==> config.mk <==
export PLATFORM = ihp-sg13g2
export DESIGN_NAME = pipe_stage_skid_reg
export DESIGN_NICKNAME = d
export VERILOG_FILES = /design/src/rtl/pipe_stage_skid_reg.sv
export SDC_FILE = /design/constraint.sdc
export NUM_CORES = 1
export LEC_CHECK = 0
export ABC_AREA = 1
export BUFFER_PORTS_ARGS = -buffer_cell sg13g2_buf_2
export CORE_MARGIN = 20
export CORE_UTILIZATION = 50
export CTS_BUF_LIST = sg13g2_buf_16
export DETAILED_ROUTE_END_ITERATION = 10
export PLACE_DENSITY = 0.72
export SLEW_MARGIN = 20
export SYNTH_ARGS = -nofsm -noshare
export SYNTH_HDL_FRONTEND = slang
export SYNTH_SLANG_ARGS = --single-unit
==> constraint.sdc <==
create_clock -name clk -period 1.95 [get_ports clk]
set_input_delay 0.39 -clock clk [delete_from_list [all_inputs] [get_ports clk]]
set_output_delay 0.39 -clock clk [all_outputs]
set_load 0.01 [all_outputs]
==> src/rtl/pipe_stage_skid_reg.sv <==
// Pipeline stage register with a valid/ready handshake and a 2-entry skid
// buffer. in_ready depends only on registered state, so a downstream stall
// never reaches upstream through combinational logic. A flush squashes every
// held beat and any beat presented in the same cycle. A saturating counter
// records how many beats were squashed.
module pipe_stage_skid_reg #(
    parameter int                 DATA_W     = 64,
    parameter logic [DATA_W-1:0]  BUBBLE_VAL = '0,
    parameter int                 CNT_W      = 16
) (
    input  logic              clk,
    input  logic              reset,
    input  logic              flush,
    input  logic              in_valid,
    output logic              in_ready,
    input  logic [DATA_W-1:0] in_data,
    output logic              out_valid,
    input  logic              out_ready,
    output logic [DATA_W-1:0] out_data,
    output logic [1:0]        occupancy,
    output logic [CNT_W-1:0]  drop_cnt
);

    // EMPTY: nothing held, ONE: main only, FULL: main and skid both held
    typedef enum logic [1:0] {
        ST_EMPTY = 2'd0,
        ST_ONE   = 2'd1,
        ST_FULL  = 2'd2
    } state_t;

    state_t             state_q, state_d;
    logic [DATA_W-1:0]  main_q, main_d;
    logic [DATA_W-1:0]  skid_q, skid_d;
    logic [CNT_W-1:0]   cnt_q, cnt_d;

    logic               main_valid;
    logic               in_fire;
    logic               out_fire;
    logic [1:0]         drop_add;
    logic [CNT_W:0]     cnt_sum;

    // The main entry is valid in every state but EMPTY; in_ready comes
    // straight from the state register
    always_comb begin
        main_valid = (state_q != ST_EMPTY);
        in_ready   = (state_q != ST_FULL);
        out_valid  = main_valid;
        out_data   = main_valid ? main_q : BUBBLE_VAL;
        in_fire    = in_valid & in_ready;
        out_fire   = main_valid & out_ready;
        drop_cnt   = cnt_q;
        case (state_q)
            ST_EMPTY: occupancy = 2'd0;
            ST_ONE:   occupancy = 2'd1;
            ST_FULL:  occupancy = 2'd2;
            default:  occupancy = 2'd0;
        endcase
    end

    // Beats lost to a flush: held entries not delivered this cycle plus the
    // beat accepted this cycle; the sum saturates instead of wrapping
    always_comb begin
        drop_add = occupancy - {1'b0, out_fire} + {1'b0, in_fire};
        cnt_sum  = {1'b0, cnt_q} + {{(CNT_W - 1){1'b0}}, drop_add};
    end

    // Next-state and datapath selection; flush overrides every transition
    always_comb begin
        state_d = state_q;
        main_d  = main_q;
        skid_d  = skid_q;
        cnt_d   = cnt_q;
        if (flush) begin
            state_d = ST_EMPTY;
            main_d  = BUBBLE_VAL;
            skid_d  = BUBBLE_VAL;
            cnt_d   = cnt_sum[CNT_W] ? {CNT_W{1'b1}} : cnt_sum[CNT_W-1:0];
        end else begin
            case (state_q)
                ST_EMPTY: begin
                    if (in_fire) begin
                        state_d = ST_ONE;
                        main_d  = in_data;
                    end
                end
                ST_ONE: begin
                    if (in_fire && out_fire) begin
                        main_d = in_data;
                    end else if (in_fire) begin
                        state_d = ST_FULL;
                        skid_d  = in_data;
                    end else if (out_fire) begin
                        state_d = ST_EMPTY;
                    end
                end
                ST_FULL: begin
                    // Upstream is stalled here, so only a drain can happen
                    if (out_fire) begin
                        state_d = ST_ONE;
                        main_d  = skid_q;
                    end
                end
                default: begin
                    state_d = ST_EMPTY;
                end
            endcase
        end
    end

    // State and data registers; reset dominates flush and clears the counter
    always_ff @(posedge clk) begin
        if (reset) begin
            state_q <= ST_EMPTY;
            main_q  <= BUBBLE_VAL;
            skid_q  <= BUBBLE_VAL;
            cnt_q   <= '0;
        end else begin
            state_q <= state_d;
            main_q  <= main_d;
            skid_q  <= skid_d;
            cnt_q   <= cnt_d;
        end
    end

endmodule

==> reports/qor.txt, run 1 <==
1st-pass router iterations - 4
Ys flop type - dfrbpq_1
Status - complete, but fails checks
Diodes inserted - 0
Req. time, crit path - 1.56 ns
Layer with the highest usage - Metal2
P_leak - 597 nW
Post-synthesis simple-gate area fraction - 12.2%
Max incr delay on CP - 0.24 ns
Final instance area - 18000 um^2
Finished Layout Cells - 1237
Sequential element share of the synthesized area - 54.6%
Most common cell in the netlist - a21oi_1
Setup TNS - 0 ns
FF-to-FF End - drop_cnt[7]
Min Tclk post-route - 1.80 ns
First-pass GRT wire length - 40800 um
Row count - 42
TritonCTS clock tree - done
Synth-to-Final Area Change - 37.4%
DR WL Metal3 - 11400 um
Metal3 Usage GRT - 13.4%
Placed insts - 1172
Worst skew pair latency - 0.29 ns
Maximum vdd drop - 5.63 mV
DRC viols - 0
Metal4 Use GR - 0%
Most frequent CP cell - buf_1
Mapped Cells - 847
Flop-to-flop setup slack - 0.19 ns
Nets - 1294
Largest net degree at the start of global routing - 17
Main combinational cell family by area after synthesis - compound AO/OA/AOI/OAI gates
Vias/cell - 5.13
Crit path max fanout - 8
Via count - 6342
Count of different cell masters after synthesis - 25
Post-synthesis mux area share - 0%
Area of the die - 40800 um^2
Routed wire length - 26100 um
Core region area - 25600 um^2
Slowest-stage cell, CP - dfrbpq_1
Clock slew at reported path FFs - 0.02 ns
Failing checks - fanout limit
Clock Skew - 0.00685 ns
Switching Share - 16.1%
Layout cell share with drive strength beyond 1 - 18.5%
Final setup fails - 0
TritonCTS buffer count - 49
Hold WC Path Type - register to register
WHS Path Cells - 2
PD cells - 528 nW/um^2
Max-fanout violation count - 1
Crit Reg-Reg Startpoint - state_q[0]
Slew Viols, Final - 0
Fmax - 556 MHz
Hold Path End - skid_q[36]
Clock power frac - 51.7%
Top cell type's share of synthesized area - 54.6%
Rel. slew slack - 90.4%
GR Util Metal2 - 21.5%
Worst Reg2Reg Path Length in Cells - 13
HP Start - skid_q[36]
Tap cells - 0
Routed Antenna Nets - 0
Post-layout utilization of the core - 70.3%
Synth Area per Inst - 15.5 um^2
Synth area leader - dfrbpq_1
Die height - 202 um
Startpoint Class - register
Number of synthesized register bits - 146
Clock tree buffer depth - 3
PnR Total Power - 9.51 mW
Initial antenna violation count - 0
Hold Fails Final Rpt - 0
Metal4 wire len - 434 um
Vias in the first global route - 6442
Crit path DAT - 1.41 ns
RSZ-0062 raised after global routing - no
Die Wd - 202 um
Post-synthesis compound-gate area fraction - 24.3%
Post-synthesis xor/xnor area fraction - 0.775%
Max-Cap Viols - 0
Setup Crit Path Kind - register to output port
Final period utilization - 92.3%
Dpl hpwl - 19800 um
Grt total ovfl - 0
IO buf count - 152
Comb power frac - 4.1%
Yosys warns - 1
Area of the mapped netlist - 13100 um^2
Initial Util - 51.2%
Psw - 1.53 mW
Sequential power share - 44.2%
Routed length on Metal2 - 14200 um
Actual slew at the worst max-slew pin - 0.241 ns
DP Area - 15700 um^2
GRT Overall Usage - 8.51%
Clock root cell - buf_16
Drt initial violations - 232
Synth area leaders - dfrbpq_1, a21oi_1, o21ai_1
Internal - 7.98 mW
Commonest cells in the netlist - a21oi_1, dfrbpq_1, o21ai_1
Placer Congestion - 0.538
CP endpoint kind - output port
Routed wire length per instance - 21.1 um
Htree depth - 5
Crit-path cells - nor2_2 > buf_2 > buf_1 > buf_1 > buf_1 > nor2b_1 > buf_2
Ports - 153
Clock sinks - 146
## power groups by stage
stage	clock network, mW	registers (mW)	logic, mW
4_1_cts	4.97	4.20	0.385
2_1_floorplan	0	4.22	0.237
5_1_grt	5.12	4.21	0.436
3_5_place_dp	0	4.23	0.380
3_3_place_gp	0	4.23	0.376
6_report	4.92	4.20	0.390
## worst max-delay path, delay by kind of cell (launching register included)
family / cells / cell delay [ns]
buf+inv: 5 / 0.70
simple gates: 2 / 0.19
flops: 1 / 0.24
## stage by stage
step	setup slack, ns	hold slack (ns)
detailed placement	0.0785	0.283
CTS	0.0626	0.289
floorplan	0.329	0.269
global placement	0.158	0.278
global route	0.000650	0.298
finish	0.150	0.287
## final cells by class
cell class / count / area, um^2
tie: 146 / 1060
inverter: 83 / 463
sequential: 146 / 7150
clock inverter: 14 / 76.2
multi-input combinational: 545 / 4890
fill: 1251 / 7600
clock buffer: 49 / 2220
timing repair buffer: 254 / 2150
## routing by layer
metal / vias to the layer above / share of wire, %
Metal1: 3555 / -
Metal5: - / 0
Metal3: 91 / 44
Metal4: 0 / 1.7
Metal2: 2696 / 55
## how the worst max path moves through the flow
stage | endpoint | from | slack, ns | cells after the start
global route | out_data[55] | state_q[0] | 0.0006 | 7
global placement | drop_cnt[8] | in_valid | 0.16 | 14
detailed placement | drop_cnt[7] | out_ready | 0.08 | 13
finish | out_data[51] | state_q[1] | 0.15 | 7
floorplan | drop_cnt[11] | out_ready | 0.33 | 14
CTS | out_data[49] | state_q[1] | 0.06 | 6
## repair_timing
action                     in CTS  in global routing
hold endpoints to repair        0                  0
setup endpoints to repair       0                 32
gates resized for setup         0                  2
hold buffers                    0                  0
setup buffers                   0                  2
## kinds of logic after synthesis
logic type      after synthesis
simple gates                193
xor+xnor                      7
compound gates              345
flops                       146
buf+inv                     155
other cells                   1
## sequential cells by signal (all words and copies together), names as in the netlist
register / flops
main_q: 64
state_q: 2
drop_cnt: 16
skid_q: 64
## layout by cell type (no fill, tap or decap), types with 8 or more instances in the layout
cell      instances
a21oi_1         204
a21oi_2          10
buf_1            95
buf_16           49
buf_2           158
dfrbpq_1        146
inv_1            95
nand2_1          24
nand2b_1          8
nor2_1           75
nor2b_1          64
o21ai_1         131
tiehi           146
(Power assumes the default switching activity.)
==> run 2: changes to the inputs <==
Settings changed: PLACE_DENSITY 0.72 to 0.75.
Clock period 1.95 ns to 1.5 ns, I/O delays scaled along.
==> run 2 against run 1 <==
Net effect:
- the flow finishes with violations (fanout limit, setup timing)
- highest routed layer unchanged
- die area is the same
- combinational power grew 63%
- first-iteration DRC count grew 62%
- largest cell class unchanged
- global-route usage grew 0.42 points
==> reports/qor.txt, run 2 (synthesis gave the netlist of run 1 again) <==
Status - complete, but fails checks
Failing checks - fanout limit, setup timing
Area of the die - 40800 um^2
Vias/cell - 5.19
Clock tree buffer depth - 3
Most common cell after layout, fill and taps aside - a21oi_1
RSZ-0062 raised after global routing - yes
Vias in the first global route - 6772
Dpl hpwl - 20400 um
Sequential power share - 43.8%
TritonCTS clock tree - done
Largest net degree at the start of global routing - 17
Final setup fails - 16
Drt initial violations - 376
Startpoint Class - register
Routed wire length - 27600 um
Commonest cells after routing, fill and taps aside - a21oi_1, buf_2, tiehi
1st-pass router iterations - 4
Internal - 10.5 mW
Die height - 202 um
Routed Antenna Nets - 0
First-pass GRT wire length - 43100 um
Routed length on Metal2 - 15600 um
Hold Fails Final Rpt - 0
PD cells - 658 nW/um^2
Routed wire length per instance - 21.6 um
Slowest-stage cell, CP - dfrbpq_1
Post-CTS Hold Fix Bufs - 0
Min Tclk post-route - 1.61 ns
TritonCTS buffer count - 49
Switching Share - 16.1%
Buf/Inv on CP - 3
Fmax - 621 MHz
Die Wd - 202 um
GRT Overall Usage - 8.94%
Worst skew pair latency - 0.28 ns
Row count - 42
Clock Skew - 0.00437 ns
Maximum vdd drop - 11.9 mV
Comb power frac - 5.1%
Initial Util - 51.2%
Metal4 wire len - 620 um
Actual slew at the worst max-slew pin - 0.253 ns
Top Family by Delay on Critical Path - simple AND/OR/NAND/NOR gates
Req. time, crit path - 1.65 ns
Max-Cap Viols - 0
Tap cells - 0
Max incr delay on CP - 0.17 ns
Final instance area - 19000 um^2
Setup Crit Path Kind - register to register
CP endpoint kind - register
Setup TNS - -1.37 ns
Placer Congestion - 0.538
Most frequent CP cell - nand2_2
Grt total ovfl - 0
Crit path DAT - 1.76 ns
Initial antenna violation count - 0
Htree depth - 5
P_leak - 569 nW
DRC viols - 0
Nets - 1338
Ports - 153
IO buf count - 152
DP Area - 16200 um^2
Slew Viols, Final - 0
Via count - 6649
Clock slew at reported path FFs - 0.02 ns
Clock sinks - 146
Final Worst Setup Slack - -0.110 ns
Max-fanout violation count - 1
Clock power frac - 51.1%
Core region area - 25600 um^2
Filler cells - 1133
Synth-to-Final Area Change - 44.7%
Layout cell share with drive strength beyond 1 - 23.3%
Crit path max fanout - 7
Final period utilization - 107%
Diodes inserted - 0
DR WL Metal3 - 11400 um
Crit-path cells - buf_8 > nor3_1 > nor2_1 > nand2_2 > nand2_2 > nand2_2 > nand3_1 > nand2_2 > nand3_1 > nor3_2 > nand3_1 > buf_4 > buf_8 > a21oi_2
Place WS - -0.130 ns
Clock root cell - buf_16
Psw - 2.01 mW
Hold WC Path Type - primary input to register
Rel. slew slack - 89.9%
run 2: cell types whose count changed in the layout (fill, tap and decap cells not counted), moves of 2 or more:
cell	previous run	this run
nor2_1	75	73
nor2b_1	64	52
nor2_2	3	5
a21oi_2	10	15
buf_4	0	12
nor2b_2	0	12
a21oi_1	204	199
nand2_2	5	7
buf_16	49	52
buf_8	1	20
nand2_1	24	22
buf_2	158	171
buf_1	95	92
run 2: repair_timing:
item                       4_1_cts  5_1_grt
gates resized for setup         22       55
pin swaps                        5        8
hold endpoints to repair         0        0
setup endpoints to repair       85       99
setup buffers                    5        6
run 2: final timing paths:
kind	from	slack [ns]	to	cells past startpoint
worst max-delay path	state_q[0]	-0.11	drop_cnt[10]	14
worst min-delay path	reset	0.17	drop_cnt[15]	2
worst max register to register	state_q[0]	-0.11	drop_cnt[10]	14
worst min register to register	skid_q[63]	0.29	skid_q[63]	2
run 2: metal layers:
metal | global-route usage [%] | up-vias | share of wire (%)
Metal1 | - | 3639 | -
Metal2 | 23.6 | 2916 | 56
Metal3 | 13.3 | 94 | 41
Metal4 | 0 | 0 | 2.2
Metal5 | 0 | - | 0
run 2: through the flow:
stage	power [mW]	instances	hold slack (ns)	utilization, %
global route	12.8	1281	0.160	74.0
detailed placement	6.06	1209	0.283	63.2
global placement	6.05	1208	0.279	63.2
floorplan	5.79	992	0.269	-
CTS	12.5	1276	0.153	72.6
finish	12.5	1281	0.169	74.0
run 2: layout make-up:
type / instances / area, um^2 / share of cell area [%]
Multi-Input combinational cell: 545 / 4980 / 26.2
Sequential cell: 146 / 7150 / 37.7
Clock inverter: 14 / 76.2 / 0.402
Clock buffer: 49 / 2220 / 11.7
Tie cell: 146 / 1060 / 5.59
Inverter: 83 / 470 / 2.48
Timing Repair Buffer: 298 / 3000 / 15.8
run 2: worst register-to-register path, stage by stage, from the launching register on:
cell      delay, ns
dfrbpq_1       0.17
buf_8          0.09
nor3_1         0.17
nor2_1         0.11
nand2_2        0.05
nand2_2        0.05
nand2_2        0.03
nand3_1        0.11
nand2_2        0.07
nand3_1        0.11
nor3_2         0.12
nand3_1        0.13
buf_4          0.12
buf_8          0.09
a21oi_2        0.06
run 2: power by group through the flow:
stage | registers (mW) | clock network (mW) | logic (mW)
global placement | 5.49 | 0 | 0.555
floorplan | 5.48 | 0 | 0.309
CTS | 5.46 | 6.43 | 0.585
finish | 5.46 | 6.38 | 0.635
global route | 5.47 | 6.62 | 0.698
detailed placement | 5.50 | 0 | 0.564
==> run 3: changes to the inputs <==
Settings changed: ABC_AREA 1 to unset, PLACE_DENSITY 0.75 to 0.74, SETUP_SLACK_MARGIN set to 0.1.
==> run 3 against run 2 <==
Net effect:
- the run ends with fanout limit unresolved
- fmax up 21%
- clock power rose by 0.6%
- setup slack improved by 0.28 ns
- via count is 1.2% lower
- sequential share of layout area fell by 0.077 points
- critical path depth is 9 lower
- final area rose by 0.23%
- non-clock buffer count decreased by 29
- die area is 4.4% higher
==> reports/qor.txt, run 3 <==
1st-pass router iterations - 4
Commonest cells in the netlist - dfrbpq_1, nor2_1, nand2_1
Core region area - 27000 um^2
Tap cells - 0
Mapped Cells - 858
Routed wire length - 28000 um
Hold WC Path Type - primary input to register
Nets - 1323
Routed wire length per instance - 22.1 um
First-pass GRT wire length - 43400 um
Worst skew pair latency - 0.29 ns
Max-fanout violation count - 1
Setup Crit Path Kind - register to output port
Ys flop type - dfrbpq_1
RSZ-0062 raised after global routing - yes
Clock Skew - 0.00580 ns
DRC viols - 0
Final setup fails - 0
Most common cell in the netlist - dfrbpq_1
Crit Reg-Reg Startpoint - drop_cnt[0]
Crit-path cells - or2_2 > buf_8 > buf_2 > and2_1 > buf_2
Rel. slew slack - 87.3%
Final instance area - 19000 um^2
Failing checks - fanout limit
Req. time, crit path - 1.20 ns
Initial antenna violation count - 0
Status - complete, but fails checks
Die height - 206 um
Crit path max fanout - 7
Final Worst Setup Slack - 0.167 ns
Number of synthesized register bits - 146
Final period utilization - 88.8%
Slew Viols, Final - 0
Slowest-stage cell, CP - dfrbpq_2
Dpl hpwl - 21500 um
Placer Congestion - 0.519
Area of the mapped netlist - 13800 um^2
Actual slew at the worst max-slew pin - 0.317 ns
Commonest cells after routing, fill and taps aside - buf_2, tiehi, dfrbpq_1
Start point of the critical path - state_q[1]
TritonCTS clock tree - done
Ports - 153
Row count - 43
TritonCTS buffer count - 49
DP Area - 16600 um^2
Via count - 6571
Setup TNS - 0 ns
Place WS - 0.0261 ns
Max-Cap Viols - 0
PD cells - 653 nW/um^2
Synth area leaders - dfrbpq_1, mux2_1, nor2_1
Top cell type's share of synthesized area - 51.7%
Htree depth - 5
Crit path DAT - 1.03 ns
Sequential element share of the synthesized area - 51.7%
Routed Antenna Nets - 0
Fmax - 750 MHz
Clock root cell - buf_16
Clock tree buffer depth - 3
Area of the die - 42600 um^2
Min Tclk post-route - 1.33 ns
Most common cell after layout, fill and taps aside - buf_2
CP endpoint kind - output port
Max incr delay on CP - 0.20 ns
Clock sinks - 146
Maximum vdd drop - 8.52 mV
Synth area leader - dfrbpq_1
Grt total ovfl - 0
PnR Total Power - 12.4 mW
Smallest hold slack - 0.191 ns
Largest net degree at the start of global routing - 17
Most frequent CP cell - buf_2
Initial Util - 51.2%
P_leak - 634 nW
Clock slew at reported path FFs - 0.02 ns
HP Start - in_data[11]
Yosys warns - 1
Layout cell share with drive strength beyond 1 - 20.8%
GRT Overall Usage - 8.81%
Synth-to-Final Area Change - 37.4%
Vias/cell - 5.19
Drt initial violations - 241
Diodes inserted - 0
Startpoint Class - register
Die Wd - 206 um
Synth Area per Inst - 16.1 um^2
Vias in the first global route - 6773
Hold Fails Final Rpt - 0
IO buf count - 152
Count of different cell masters after synthesis - 38
==> run 3: cell types whose count changed after synthesis, moves of 9 or more <==
cell     change
a21oi_2      -9
a21oi_1    -125
buf_2       +16
inv_1       -70
nor2_1      +63
nor2b_1     -59
o21ai_1    -114
and2_1      +69
buf_1       -19
nand2_1    +113
mux2_1      +64
nor3_1      +65
==> run 3: final cells by class <==
type	instances	area, um^2
Multi-Input combinational cell	630	5970
Tie cell	146	1060
Clock buffer	49	2220
Timing Repair Buffer	269	2440
Fill cell	1290	7990
Clock inverter	14	76.2
Inverter	12	70.8
Sequential cell	146	7160
==> run 3: worst paths after layout <==
| kind | slack (ns) | cells past startpoint | endpoint |
|---|---|---|---|
| setup / recovery | 0.17 | 5 | out_data[31] |
| hold / removal | 0.19 | 3 | skid_q[11] |
| setup reg to reg | 0.20 | 7 | drop_cnt[4] |
| hold reg to reg | 0.29 | 2 | skid_q[25] |
==> run 3: repair_timing <==
item | CTS | global route
endpoints found under the hold margin | 0 | 0
setup endpoints to repair | 64 | 121
pin swaps | 1 | 3
setup buffers | 1 | 5
hold buffers | 0 | 0
gates resized for setup | 5 | 23
==> run 3: cell families (layout without fill, tap and decap cells) <==
kind of cell	Yosys count	after routing	share of synthesized area (%)
AOI/OAI and AO/OA	105	105	7.19
xor gates and xnor gates	2	2	0.210
buffers and inverters	81	344	5.14
DFF	146	146	51.7
muxes	65	65	8.54
other	1	146	0.0525
and+or+nand+nor	458	458	27.1
==> run 3: layer usage <==
layer / routed length, um / vias up / track usage (%) / share of wire [%]
Metal1: - / 3617 / - / -
Metal2: 15600 / 2879 / 22.4 / 56
Metal3: 12100 / 75 / 13.8 / 43
Metal4: 295 / 0 / 0 / 1.1
Metal5: 0 / - / 0 / 0
==> run 3: report_power, final <==
group	internal (mW)	switching [mW]	total, mW
registers	5.40	0.0333	5.43
logic	0.248	0.314	0.562
clock network	4.75	1.67	6.42
==> run 3: worst max-delay path, delay by kind of cell (launching register included) <==
family,cells,cell delay [ns]
AND/OR/NAND/NOR,2,0.27
buffers and inverters,3,0.27
flip-flops,1,0.20
==> run 3: through the flow <==
stage | std cells | util, %
after CTS | 1261 | 70.0
after floorplan | 1003 | -
after global placement | 1197 | 61.3
after detailed placement | 1197 | 61.3
after global routing | 1266 | 70.4
final | 1266 | 70.4
